--- config.mk ---
export PLATFORM = ihp-sg13g2
export DESIGN_NAME = pipe_stage_latch
export DESIGN_NICKNAME = d
export VERILOG_FILES = /design/src/rtl/pipe_stage_latch_pkg.sv /design/src/rtl/pipe_payload_reg.sv /design/src/rtl/pipe_stage_latch.sv
export SDC_FILE = /design/constraint.sdc
export NUM_CORES = 1
export LEC_CHECK = 0
export ABC_AREA = 1
export BUFFER_PORTS_ARGS = -buffer_cell sg13g2_buf_2
export CAP_MARGIN = 30
export CORE_AREA = 30 30 218 221
export DETAILED_ROUTE_END_ITERATION = 10
export DIE_AREA = 0 0 248 251
export PLACE_DENSITY = 0.71
export SLEW_MARGIN = 30
export SYNTH_ARGS = -nofsm -noshare
export SYNTH_HDL_FRONTEND = slang
export SYNTH_HIERARCHICAL = 1
export SYNTH_SLANG_ARGS = --single-unit
export TNS_END_PERCENT = 50
--- constraint.sdc ---
create_clock -name clock -period 1.2 [get_ports clock]
set_input_delay 0.24 -clock clock [delete_from_list [all_inputs] [get_ports clock]]
set_output_delay 0.24 -clock clock [all_outputs]
set_load 0.005 [all_outputs]
--- src/rtl/pipe_stage_latch_pkg.sv ---
// Shared pipeline definitions: default field widths and write-back control bit positions.
package pipe_stage_latch_pkg;

  localparam int CTRL_W_DEF = 2;
  localparam int DATA_W_DEF = 32;
  localparam int REG_W_DEF  = 5;

  // Write-back control field bit positions.
  localparam int WB_REG_WRITE  = 0;
  localparam int WB_MEM_TO_REG = 1;

  function automatic int payload_w(input int ctrl_w, input int data_w, input int reg_w);
    return ctrl_w + 2 * data_w + reg_w;
  endfunction

endpackage

--- src/rtl/pipe_payload_reg.sv ---
// Payload register with synchronous load and clear; clear wins over load.
module pipe_payload_reg #(
  parameter int W = 8
) (
  input  logic         clock,
  input  logic         reset,
  input  logic         clear,
  input  logic         load,
  input  logic [W-1:0] d,
  output logic [W-1:0] q
);

  always_ff @(posedge clock) begin
    if (reset || clear) begin
      q <= '0;
    end else if (load) begin
      q <= d;
    end
  end

endmodule

--- src/rtl/pipe_stage_latch.sv ---
// Two-entry skid-buffered pipeline latch between memory and write-back.
module pipe_stage_latch
  import pipe_stage_latch_pkg::*;
#(
  parameter int CTRL_W = CTRL_W_DEF,
  parameter int DATA_W = DATA_W_DEF,
  parameter int REG_W  = REG_W_DEF
) (
  input  logic              clock,
  input  logic              reset,
  input  logic              flush,
  input  logic              in_valid,
  output logic              in_ready,
  input  logic [CTRL_W-1:0] ctrl_in,
  input  logic [DATA_W-1:0] mem_in,
  input  logic [DATA_W-1:0] alu_in,
  input  logic [REG_W-1:0]  rw_in,
  output logic              out_valid,
  input  logic              out_ready,
  output logic [CTRL_W-1:0] ctrl_out,
  output logic [DATA_W-1:0] mem_out,
  output logic [DATA_W-1:0] alu_out,
  output logic [REG_W-1:0]  rw_out,
  output logic [1:0]        occupancy
);

  localparam int PW = payload_w(CTRL_W, DATA_W, REG_W);

  logic          main_valid, skid_valid, in_ready_q;
  logic [1:0]    occ_q;
  logic [PW-1:0] in_pl, main_pl, skid_pl, main_d;
  logic          in_xfer, out_xfer, move_skid, load_main, load_skid;
  logic          main_n, skid_n, main_ld, main_clr, skid_clr;

  assign in_pl = {ctrl_in, mem_in, alu_in, rw_in};

  always_comb begin
    in_xfer   = in_valid & in_ready_q;
    out_xfer  = main_valid & out_ready;
    move_skid = out_xfer & skid_valid;
    // in_xfer implies the skid is empty, so a draining main can take the new beat directly.
    load_main = in_xfer & (~main_valid | out_xfer);
    load_skid = in_xfer & main_valid & ~out_xfer;
    main_n    = move_skid | load_main | (main_valid & ~out_xfer);
    skid_n    = load_skid | (skid_valid & ~out_xfer);
    if (flush) begin
      main_n = 1'b0;
      skid_n = 1'b0;
    end
    main_ld  = load_main | move_skid;
    main_d   = move_skid ? skid_pl : in_pl;
    // Zeroing main whenever it goes empty keeps ctrl_out a bubble while out_valid is low.
    main_clr = ~main_n;
    skid_clr = flush | move_skid;
  end

  always_ff @(posedge clock) begin
    if (reset) begin
      main_valid <= 1'b0;
      skid_valid <= 1'b0;
      in_ready_q <= 1'b1;
      occ_q      <= 2'd0;
    end else begin
      main_valid <= main_n;
      skid_valid <= skid_n;
      in_ready_q <= ~skid_n;
      occ_q      <= {1'b0, main_n} + {1'b0, skid_n};
    end
  end

  pipe_payload_reg #(.W(PW)) u_main (
    .clock (clock),
    .reset (reset),
    .clear (main_clr),
    .load  (main_ld),
    .d     (main_d),
    .q     (main_pl)
  );

  pipe_payload_reg #(.W(PW)) u_skid (
    .clock (clock),
    .reset (reset),
    .clear (skid_clr),
    .load  (load_skid),
    .d     (in_pl),
    .q     (skid_pl)
  );

  assign {ctrl_out, mem_out, alu_out, rw_out} = main_pl;
  assign out_valid = main_valid;
  assign in_ready  = in_ready_q;
  assign occupancy = occ_q;

endmodule

--- ihp-sg13g2_excerpts/config.mk ---
# Some lines of ihp-sg13g2/config.mk
# A value set with ?= is a default, which the design's own settings replace.
export DONT_USE_CELLS += \
sg13g2_lgcp_1 \
sg13g2_sighold \
sg13g2_slgcp_1 \
sg13g2_dfrbp_2
export CORE_MARGIN ?= 17.5
export PLACE_DENSITY ?= 0.65
export MIN_ROUTING_LAYER    ?= Metal2
export MAX_ROUTING_LAYER    ?= Metal5
--- ihp-sg13g2_excerpts/tech.lef ---
# Some lines of ihp-sg13g2/lef/sg13g2_tech.lef
LAYER Metal2
  TYPE ROUTING ;
  DIRECTION VERTICAL ;
  PITCH 0.48 ;
  WIDTH 0.20 ;
END Metal2
LAYER Metal3
  TYPE ROUTING ;
  DIRECTION HORIZONTAL ;
  PITCH 0.42 ;
  WIDTH 0.20 ;
END Metal3
LAYER Metal4
  TYPE ROUTING ;
  DIRECTION VERTICAL ;
  PITCH 0.48 ;
  WIDTH 0.20 ;
END Metal4
LAYER Metal5
  TYPE ROUTING ;
  DIRECTION HORIZONTAL ;
  PITCH 0.42 ;
  WIDTH 0.20 ;
END Metal5
# Some lines of ihp-sg13g2/lef/sg13g2_stdcell.lef
SITE CoreSite
  CLASS CORE ;
  SIZE 0.48 BY 3.78 ;
END CoreSite
--- ihp-sg13g2_excerpts/setRC.tcl ---
# Some lines of ihp-sg13g2/setRC.tcl
# kohm/um and pF/um, for estimates until the routed wires are extracted.
set_layer_rc -layer Metal2 -resistance 2.53519E-03 -capacitance 1.69121E-04
set_layer_rc -layer Metal3 -resistance 1.54329E-03 -capacitance 1.82832E-04
set_layer_rc -layer Metal4 -resistance 6.31424E-04 -capacitance 1.66454E-04
set_layer_rc -layer Metal5 -resistance 6.84051E-04 -capacitance 8.57431E-05
set_wire_rc -signal -resistance 2.07259E-03 -capacitance 1.73072E-04
set_wire_rc -clock -resistance 2.48603E-03 -capacitance 1.44812E-04
--- ihp-sg13g2_excerpts/cells.lib ---
/* An excerpt, not the whole library; the values are those that the flow read. It holds, for a
   selection of cell families, the type with the most total area after synthesis. Some cells of the
   worst setup path after layout are included. Some of that path's arcs have their delay table, in
   full. Other cells, attributes and tables are omitted. */
/* ihp-sg13g2/lib/sg13g2_stdcell_typ_1p20V_25C.lib */
library (sg13g2_stdcell_typ_1p20V_25C) {
  delay_model : table_lookup;
  capacitive_load_unit (1,pf);
  leakage_power_unit : "1pW";
  time_unit : "1ns";
  voltage_unit : "1V";
  nom_temperature : 25;
  nom_voltage : 1.2;
  operating_conditions (sg13g2_stdcell_typ_1p20V_25C) {
    process : 1;
    temperature : 25;
    voltage : 1.2;
  }
  lu_table_template (TIMING_DELAY_7x7ds1) {
    variable_1 : input_net_transition;
    variable_2 : total_output_net_capacitance;
  }
  cell (sg13g2_buf_8) {
    area : 23.5872;
    pin (X) {
      direction : "output";
      function : "A";
      max_capacitance : 2.4;
      timing () {
        related_pin : "A";
        timing_sense : positive_unate;
        timing_type : combinational;
        cell_rise (TIMING_DELAY_7x7ds1) {
          index_1 ("0.0186, 0.0966, 0.174, 0.3294, 0.6408, 1.263, 2.5074");
          index_2 ("0.001, 0.1872, 0.312, 0.5184, 0.864, 1.44, 2.4");
          values ( \
            "0.0558704, 0.128711, 0.172578, 0.244419, 0.365035, 0.565099, 0.898737", \
            "0.0936785, 0.167695, 0.211413, 0.283443, 0.403843, 0.604508, 0.938082", \
            "0.118276, 0.194256, 0.23788, 0.309986, 0.430223, 0.630608, 0.964049", \
            "0.153844, 0.234287, 0.277558, 0.348997, 0.468887, 0.668695, 1.00243", \
            "0.202884, 0.292883, 0.335451, 0.406911, 0.526009, 0.725633, 1.05896", \
            "0.269509, 0.377137, 0.419155, 0.489546, 0.608051, 0.806617, 1.13888", \
            "0.359444, 0.487487, 0.536873, 0.606497, 0.725066, 0.923544, 1.25452" \
          );
        }
      }
    }
    pin (A) {
      direction : "input";
      capacitance : 0.00856578;
    }
  }
  cell (sg13g2_dfrbpq_1) {
    area : 48.9888;
    cell_leakage_power : 510.516;
    pin (Q) {
      direction : "output";
      function : "IQ";
      max_capacitance : 0.3;
      timing () {
        related_pin : "CLK";
        timing_sense : non_unate;
        timing_type : rising_edge;
        cell_rise (TIMING_DELAY_7x7ds1) {
          index_1 ("0.0186, 0.0966, 0.174, 0.3294, 0.6408, 1.263, 2.5074");
          index_2 ("0.001, 0.0234, 0.039, 0.0648, 0.108, 0.18, 0.3");
          values ( \
            "0.156312, 0.221556, 0.264872, 0.336742, 0.456284, 0.655461, 0.98727", \
            "0.193883, 0.259702, 0.303134, 0.374646, 0.494267, 0.693571, 1.02603", \
            "0.219552, 0.28525, 0.328671, 0.400172, 0.519756, 0.718981, 1.05283", \
            "0.258003, 0.323679, 0.367198, 0.438686, 0.558207, 0.75734, 1.0894", \
            "0.313349, 0.378983, 0.422406, 0.494019, 0.613563, 0.812697, 1.14462", \
            "0.389671, 0.455303, 0.498808, 0.570266, 0.689911, 0.889149, 1.22102", \
            "0.492522, 0.55849, 0.601935, 0.673454, 0.793027, 0.992345, 1.32417" \
          );
        }
      }
    }
    pin (CLK) {
      direction : "input";
      capacitance : 0.00276968;
    }
    pin (D) {
      direction : "input";
      capacitance : 0.00141962;
    }
    pin (RESET_B) {
      direction : "input";
      capacitance : 0.00508666;
    }
    ff (IQ,IQN) {
      clear : "RESET_B'";
      clocked_on : "CLK";
      next_state : "D";
    }
  }
  cell (sg13g2_inv_1) {
    area : 5.4432;
    cell_leakage_power : 63.0032;
    pin (Y) {
      direction : "output";
      function : "!(A)";
      max_capacitance : 0.3;
    }
    pin (A) {
      direction : "input";
      capacitance : 0.00286745;
    }
  }
  cell (sg13g2_nand2_2) {
    area : 10.8864;
    cell_leakage_power : 160.595;
    pin (Y) {
      direction : "output";
      function : "!(A*B)";
      max_capacitance : 0.6;
      timing () {
        related_pin : "A";
        timing_sense : negative_unate;
        timing_type : combinational;
        cell_fall (TIMING_DELAY_7x7ds1) {
          index_1 ("0.0186, 0.0966, 0.174, 0.3294, 0.6408, 1.263, 2.5074");
          index_2 ("0.001, 0.0468, 0.078, 0.1296, 0.216, 0.36, 0.6");
          values ( \
            "0.027759, 0.128487, 0.194985, 0.3049, 0.488909, 0.795165, 1.30555", \
            "0.0486642, 0.169885, 0.237191, 0.347275, 0.531201, 0.837848, 1.34838", \
            "0.0604594, 0.205843, 0.277278, 0.388975, 0.572965, 0.879277, 1.39052", \
            "0.0763355, 0.262417, 0.345925, 0.467489, 0.655471, 0.962134, 1.4726", \
            "0.099341, 0.346731, 0.452737, 0.598365, 0.809961, 1.12933, 1.64114", \
            "0.131764, 0.467953, 0.607116, 0.796369, 1.05556, 1.42464, 1.97195", \
            "0.178595, 0.631576, 0.82412, 1.07624, 1.41814, 1.88283, 2.53313" \
          );
        }
      }
    }
    pin (A) {
      direction : "input";
      capacitance : 0.00559162;
    }
    pin (B) {
      direction : "input";
      capacitance : 0.00571313;
    }
  }
  cell (sg13g2_nor2b_2) {
    area : 12.7008;
    cell_leakage_power : 219.031;
    pin (Y) {
      direction : "output";
      function : "!(A+!B_N)";
      max_capacitance : 0.6;
    }
    pin (A) {
      direction : "input";
      capacitance : 0.00567165;
    }
    pin (B_N) {
      direction : "input";
      capacitance : 0.00268047;
    }
  }
}
# Word level (Yosys, flattened, before mapping)
# Cells that the tools add are included.
# totals
register_bits	147
input_bits	76
output_inout_bits	75
word_cells	29
# classes
addsub	1
muxes	3
bitwise_logic	17
n_reduce_logical	2
# ops
op	n
$mux 71	1
$and 1x1->1	8
$or 1x1->1	5
$not 1->1	4
$add 1x1->2	1
$logic_or 1x1->1	2
$mux 1	2

# Logic depth before layout (Yosys ltp)
# logic_depth
ltp_word	8
ltp_mapped	9
depth_no_buf	8

# Modules after synthesis
# The synthesis kept the hierarchy.
# modules_own_cells
module	instances	cells_each	area_each_um2
pipe_payload_reg	2	523	7756.6
pipe_stage_latch	1	109	1903.3

# Least setup slack after synthesis
# OpenSTA, ideal clock, no wires.
# synth_path
kind	input to register
start	in out_ready
end	reg u_main.q[0]
setup_ns	0.118
arrival_time_ns	1.011
t_required_ns	1.082
setup_slack_ns	0.072
cell_stages	9
path_cell_list	nand3_1 -> buf_4 -> buf_8 -> o21ai_1 -> buf_8 -> inv_8 -> buf_8 -> nand2_2 -> nor2b_2
# synth_via
elab_chain_len	8
# synth_lines
item	line	source
start, declared	pipe_stage_latch.sv:19	input logic out_ready,
$and 1x1->1 (*)	pipe_stage_latch.sv:39	out_xfer = main_valid & out_ready;
$or 1x1->1	pipe_stage_latch.sv:42	load_main = in_xfer & (~main_valid | out_xfer);
$and 1x1->1	pipe_stage_latch.sv:42	
$or 1x1->1 (*)	pipe_stage_latch.sv:50	main_ld = load_main | move_skid;
net main_ld	pipe_stage_latch.sv:33	logic main_n, skid_n, main_ld, main_clr, skid_clr;
$or 1x1->1	pipe_stage_latch.sv:44	main_n = move_skid | load_main | (main_valid & ~out_xfer);
$mux 1	pipe_stage_latch.sv:46	if (flush) begin
$not 1->1	pipe_stage_latch.sv:53	main_clr = ~main_n;
$logic_or 1x1->1	pipe_payload_reg.sv:14	if (reset || clear) begin
end signal, assigned	pipe_payload_reg.sv:15	q <= '0;
end signal, assigned	pipe_payload_reg.sv:17	q <= d;
end, declared	pipe_payload_reg.sv:10	output logic [W-1:0] q
# The timed path passes the listed nets; every way through them passes the cells marked *.
# A chain may end at the register's enable or synchronous reset.

# Worst setup path after layout
# layout_path
start	reg skid_valid
end	reg u_main.q[24]
# layout_via
elab_chain_len	6
# layout_lines
item	line	source
start, declared	pipe_stage_latch.sv:29	logic main_valid, skid_valid, in_ready_q;
start signal, assigned	pipe_stage_latch.sv:65	skid_valid <= skid_n;
$and 1x1->1	pipe_stage_latch.sv:40	move_skid = out_xfer & skid_valid;
$or 1x1->1 (2 in series)	pipe_stage_latch.sv:44	
$mux 1	pipe_stage_latch.sv:46	
$not 1->1	pipe_stage_latch.sv:53	
net main_clr	pipe_stage_latch.sv:33	
$logic_or 1x1->1	pipe_payload_reg.sv:14	
# The timed path passes the listed nets, and every way through them passes these cells.

# Cells and area after synthesis, for the excerpt's cell types
# synth_cells_by_type
lib_cell	n	area_um2
dfrbpq_1	147	7201.4
nand2_2	183	1992.2
nor2b_2	140	1778.1
inv_1	291	1584.0
buf_8	39	919.9
other types (13)	355	3940.9
all cells	1155	17416.4

# Slew, load and delay along the final worst setup path
# With extracted wires. A load is pins plus wire; the timer also models wire resistance, so a delay can differ from the table's value at that load.
# layout_launch
kind	register to register
launch_clk_at_ns	0.3659
# layout_arcs
lib_cell	arc	edge_in_out	wire_delay_in_ns	input_slew_ns	output_load_pF	cell_delay_ns	out_arrival_ns
dfrbpq_1	CLK -> Q	rise -> rise	0.0000	0.0252	0.0083	0.1807	0.5466
nand3_1	B -> Y	rise -> fall	0.0001	0.0435	0.0165	0.1572	0.7038
nand3_1	A -> Y	fall -> rise	0.0002	0.1563	0.0136	0.1147	0.8187
nand2_2	A -> Y	rise -> fall	0.0003	0.0913	0.0129	0.0783	0.8973
nor2_2	A -> Y	fall -> rise	0.0002	0.0597	0.0253	0.1276	1.0251
buf_8	A -> X	rise -> rise	0.0005	0.1214	0.0650	0.1266	1.1521
buf_16	A -> X	rise -> rise	0.0010	0.0474	0.0670	0.0825	1.2356
buf_16	A -> X	rise -> rise	0.0015	0.0308	0.0580	0.0728	1.3099
nand2_2	B -> Y	rise -> fall	0.0012	0.0280	0.0073	0.0504	1.3614
nor2b_2	A -> Y	fall -> rise	0.0001	0.0368	0.0056	0.0494	1.4109
# layout_path_end
arrival_time_ns	1.4109
t_required_ns	1.4478
setup_slack_ns	0.0369

==> results.ini <==
[place]
dp.cells = 1509
dp_hpwl_microns = 25600
post-place-ws_ns = -0.134
portBuffers = 150
place_congestion = 0.523

[global_routing]
grt_pass1_vias = 7701
grt_overflow = 0
grt_use_total_pct = 6.94
grt_max_degree = 17
grt_antenna_before_repair = 0
grt_pass1_wl_microns = 49800

[critical_path]
worstPathArrival_ns = 1.41
required_ns = 1.45
start_kind = flop
critPathMaxFanout = 8
critPathKind = reg2reg
endpoint_kind = flop

[synth]
ys_types = 18
synth_seq_area_share_pct = 41.3
synth_cells = 1155
synth.cell_area_sq_um = 17400
yosysWarnings = 5
ys_seq_elements = 147
synth_area_per_cell_sq_um = 15.1

[detailed_routing]
drc_errors = 0
wl_per_cell_microns = 20.3
metal3_length_microns = 13400
vias = 7254
firstDrtPassIters = 4
via_per_inst = 4.56
wl_metal4_microns = 755
wl_microns = 32300
ant_nets = 0
wl_metal2_microns = 18200
drt_iter0_markers = 281

[pwr]
ir_drop_mv = 20.9
power_density_nw_per_um2 = 617
leakagePower_nw = 991
total_power_mw = 13.8

[sta]
worst_slack_ns = 0.0369
slew_headroom_pct = 90.6
finalHoldViolCount = 0
tightest_slew_ns = 0.235
fin_crit_ns = 1.16
hold_ws_ns = 0.0596
min_period_over_period_pct = 96.9
setup_viol = 0
finalSetupTns_ns = 0
worst_clock_skew_ns = 0.00324
drv_fanout = 1
max_clock_freq_ghz = 0.860
slew_viol_final = 0
rsz0062_at_grt = yes

[floorplanning]
die_x_microns = 248
dieArea_sq_um = 62200
start_util_pct = 49.1
ioPinCount = 151
die_h_microns = 251
row_count = 50
tapCellCount = 0
coreArea_sq_um = 35500

[clock_tree]
clkTransAtPathRegs_ns = 0.03
numCtsBuffers = 49
cts_tree = done
h-tree-depth = 5
clkSinkCount = 147
clk_latency_ns = 0.37
cts_buffer_depth = 3
cts-root-buf = buf_8

[cells_and_area]
final_nets = 1656
multiInputGateArea_sq_um = 7100
stdcell_count = 1591
diodes = 0
drive_gt1_share_pct = 40.8
syn_to_final_growth_pct = 28.6
regArea_sq_um = 7200
num-fill-cells = 1850

[run]
maxCapViolCount = 0

[outcome]
status = finished with violations
violations = max-fanout violations

[min_path]
hold_class = in2reg

-- synthesized netlist by cell type, drive strengths merged --
master / number / area, sq um
a21oi: 2 / 18.1
buf: 54 / 1570
dfrbpq: 147 / 7200
inv: 293 / 1620
mux2: 71 / 1290
nand2: 431 / 3790
nand3: 3 / 27.2
nor2: 6 / 54.4
nor2b: 143 / 1810
nor3: 1 / 9.07
o21ai: 1 / 9.07
tiehi: 3 / 21.8
-- through the flow --
| stage | utilization [%] | cell area, sq um |
|---|---|---|
| after floorplan | - | 18500 |
| after global placement | 57.1 | 20200 |
| after detailed placement | 57.1 | 20200 |
| after CTS | 61.6 | 21800 |
| after global routing | 63.1 | 22400 |
| final | 63.1 | 22400 |
-- flip-flops by register name (all words and copies together) (netlist names) --
register,count
skid_valid,1
in_ready,1
out_valid,1
u_skid/q,71
u_main/q,71
occupancy,2
-- final cells by class --
cell class / count / share of cell area, %
Clock inverter: 13 / 0.316
Multi-Input combinational cell: 658 / 31.7
Clock buffer: 49 / 6.72
Timing Repair Buffer: 284 / 17.0
Sequential cell: 147 / 32.2
Tie cell: 147 / 4.76
Inverter: 293 / 7.31
-- worst paths after layout --
| kind | start | endpoint | slack [ns] | cells after the start |
|---|---|---|---|---|
| worst max-delay path | skid_valid | u_main/q[24] | 0.04 | 9 |
| worst min-delay path | reset | skid_valid | 0.06 | 2 |
| worst min register to register | u_skid/q[68] | u_skid/q[68] | 0.35 | 3 |
| worst max register to register | skid_valid | u_main/q[24] | 0.04 | 9 |
-- report_power, final --
part / internal, mW / total [mW] / switching (mW)
logic: 0.736 / 1.29 / 0.552
clock network: 3.98 / 5.75 / 1.77
registers: 6.75 / 6.78 / 0.0273
-- layout by cell type, fill, tap and decap left out --
master    count
buf_8        76
nand2_2     209
nor3_1        1
o21ai_1       1
buf_4        12
buf_2       173
nand3_1       3
nor2_1        2
nor2_2        4
a21oi_1       2
nor2b_1       3
tiehi       147
dfrbpq_1    147
buf_1        39
inv_16        1
mux2_1       71
nand2_1     222
inv_8         1
buf_16       33
inv_1       304
nor2b_2     140
-- critical path, cell delays in order (launching register included) --
cell and delay [ns]:
dfrbpq_1 0.18, nand3_1 0.16, nand3_1 0.11, nand2_2 0.08, nor2_2 0.13, buf_8 0.13, buf_16 0.08, buf_16 0.07
nand2_2 0.05, nor2b_2 0.05
-- cells by family (layout without fill, tap and decap cells) --
family	Yosys count	count (layout)	share of synthesized area (%)
AO/OA/AOI/OAI	3	3	0.156
buffers and inverters	347	639	18.3
flip-flops	147	147	41.3
multiplexers	71	71	7.40
other	3	147	0.125
AND/OR/NAND/NOR	584	584	32.7
-- per-layer routing --
metal   up-vias  global-route usage, %  part of all wire [%]
Metal3       98                   10.7                    41
Metal4        0                  0.204                   2.3
Metal2     3074                   17.6                    56
Metal5        -                      0                     0
Metal1     4082                      -                     -
-- timing repair --
action                                  CTS  global route
hold buffers                              0             0
endpoints found under the hold margin     0             0
resized for setup                         1            60
pin swaps                                 1             3
setup buffers                             3            17
endpoints found under the setup margin   22           107
(Power assumes the default switching activity.)
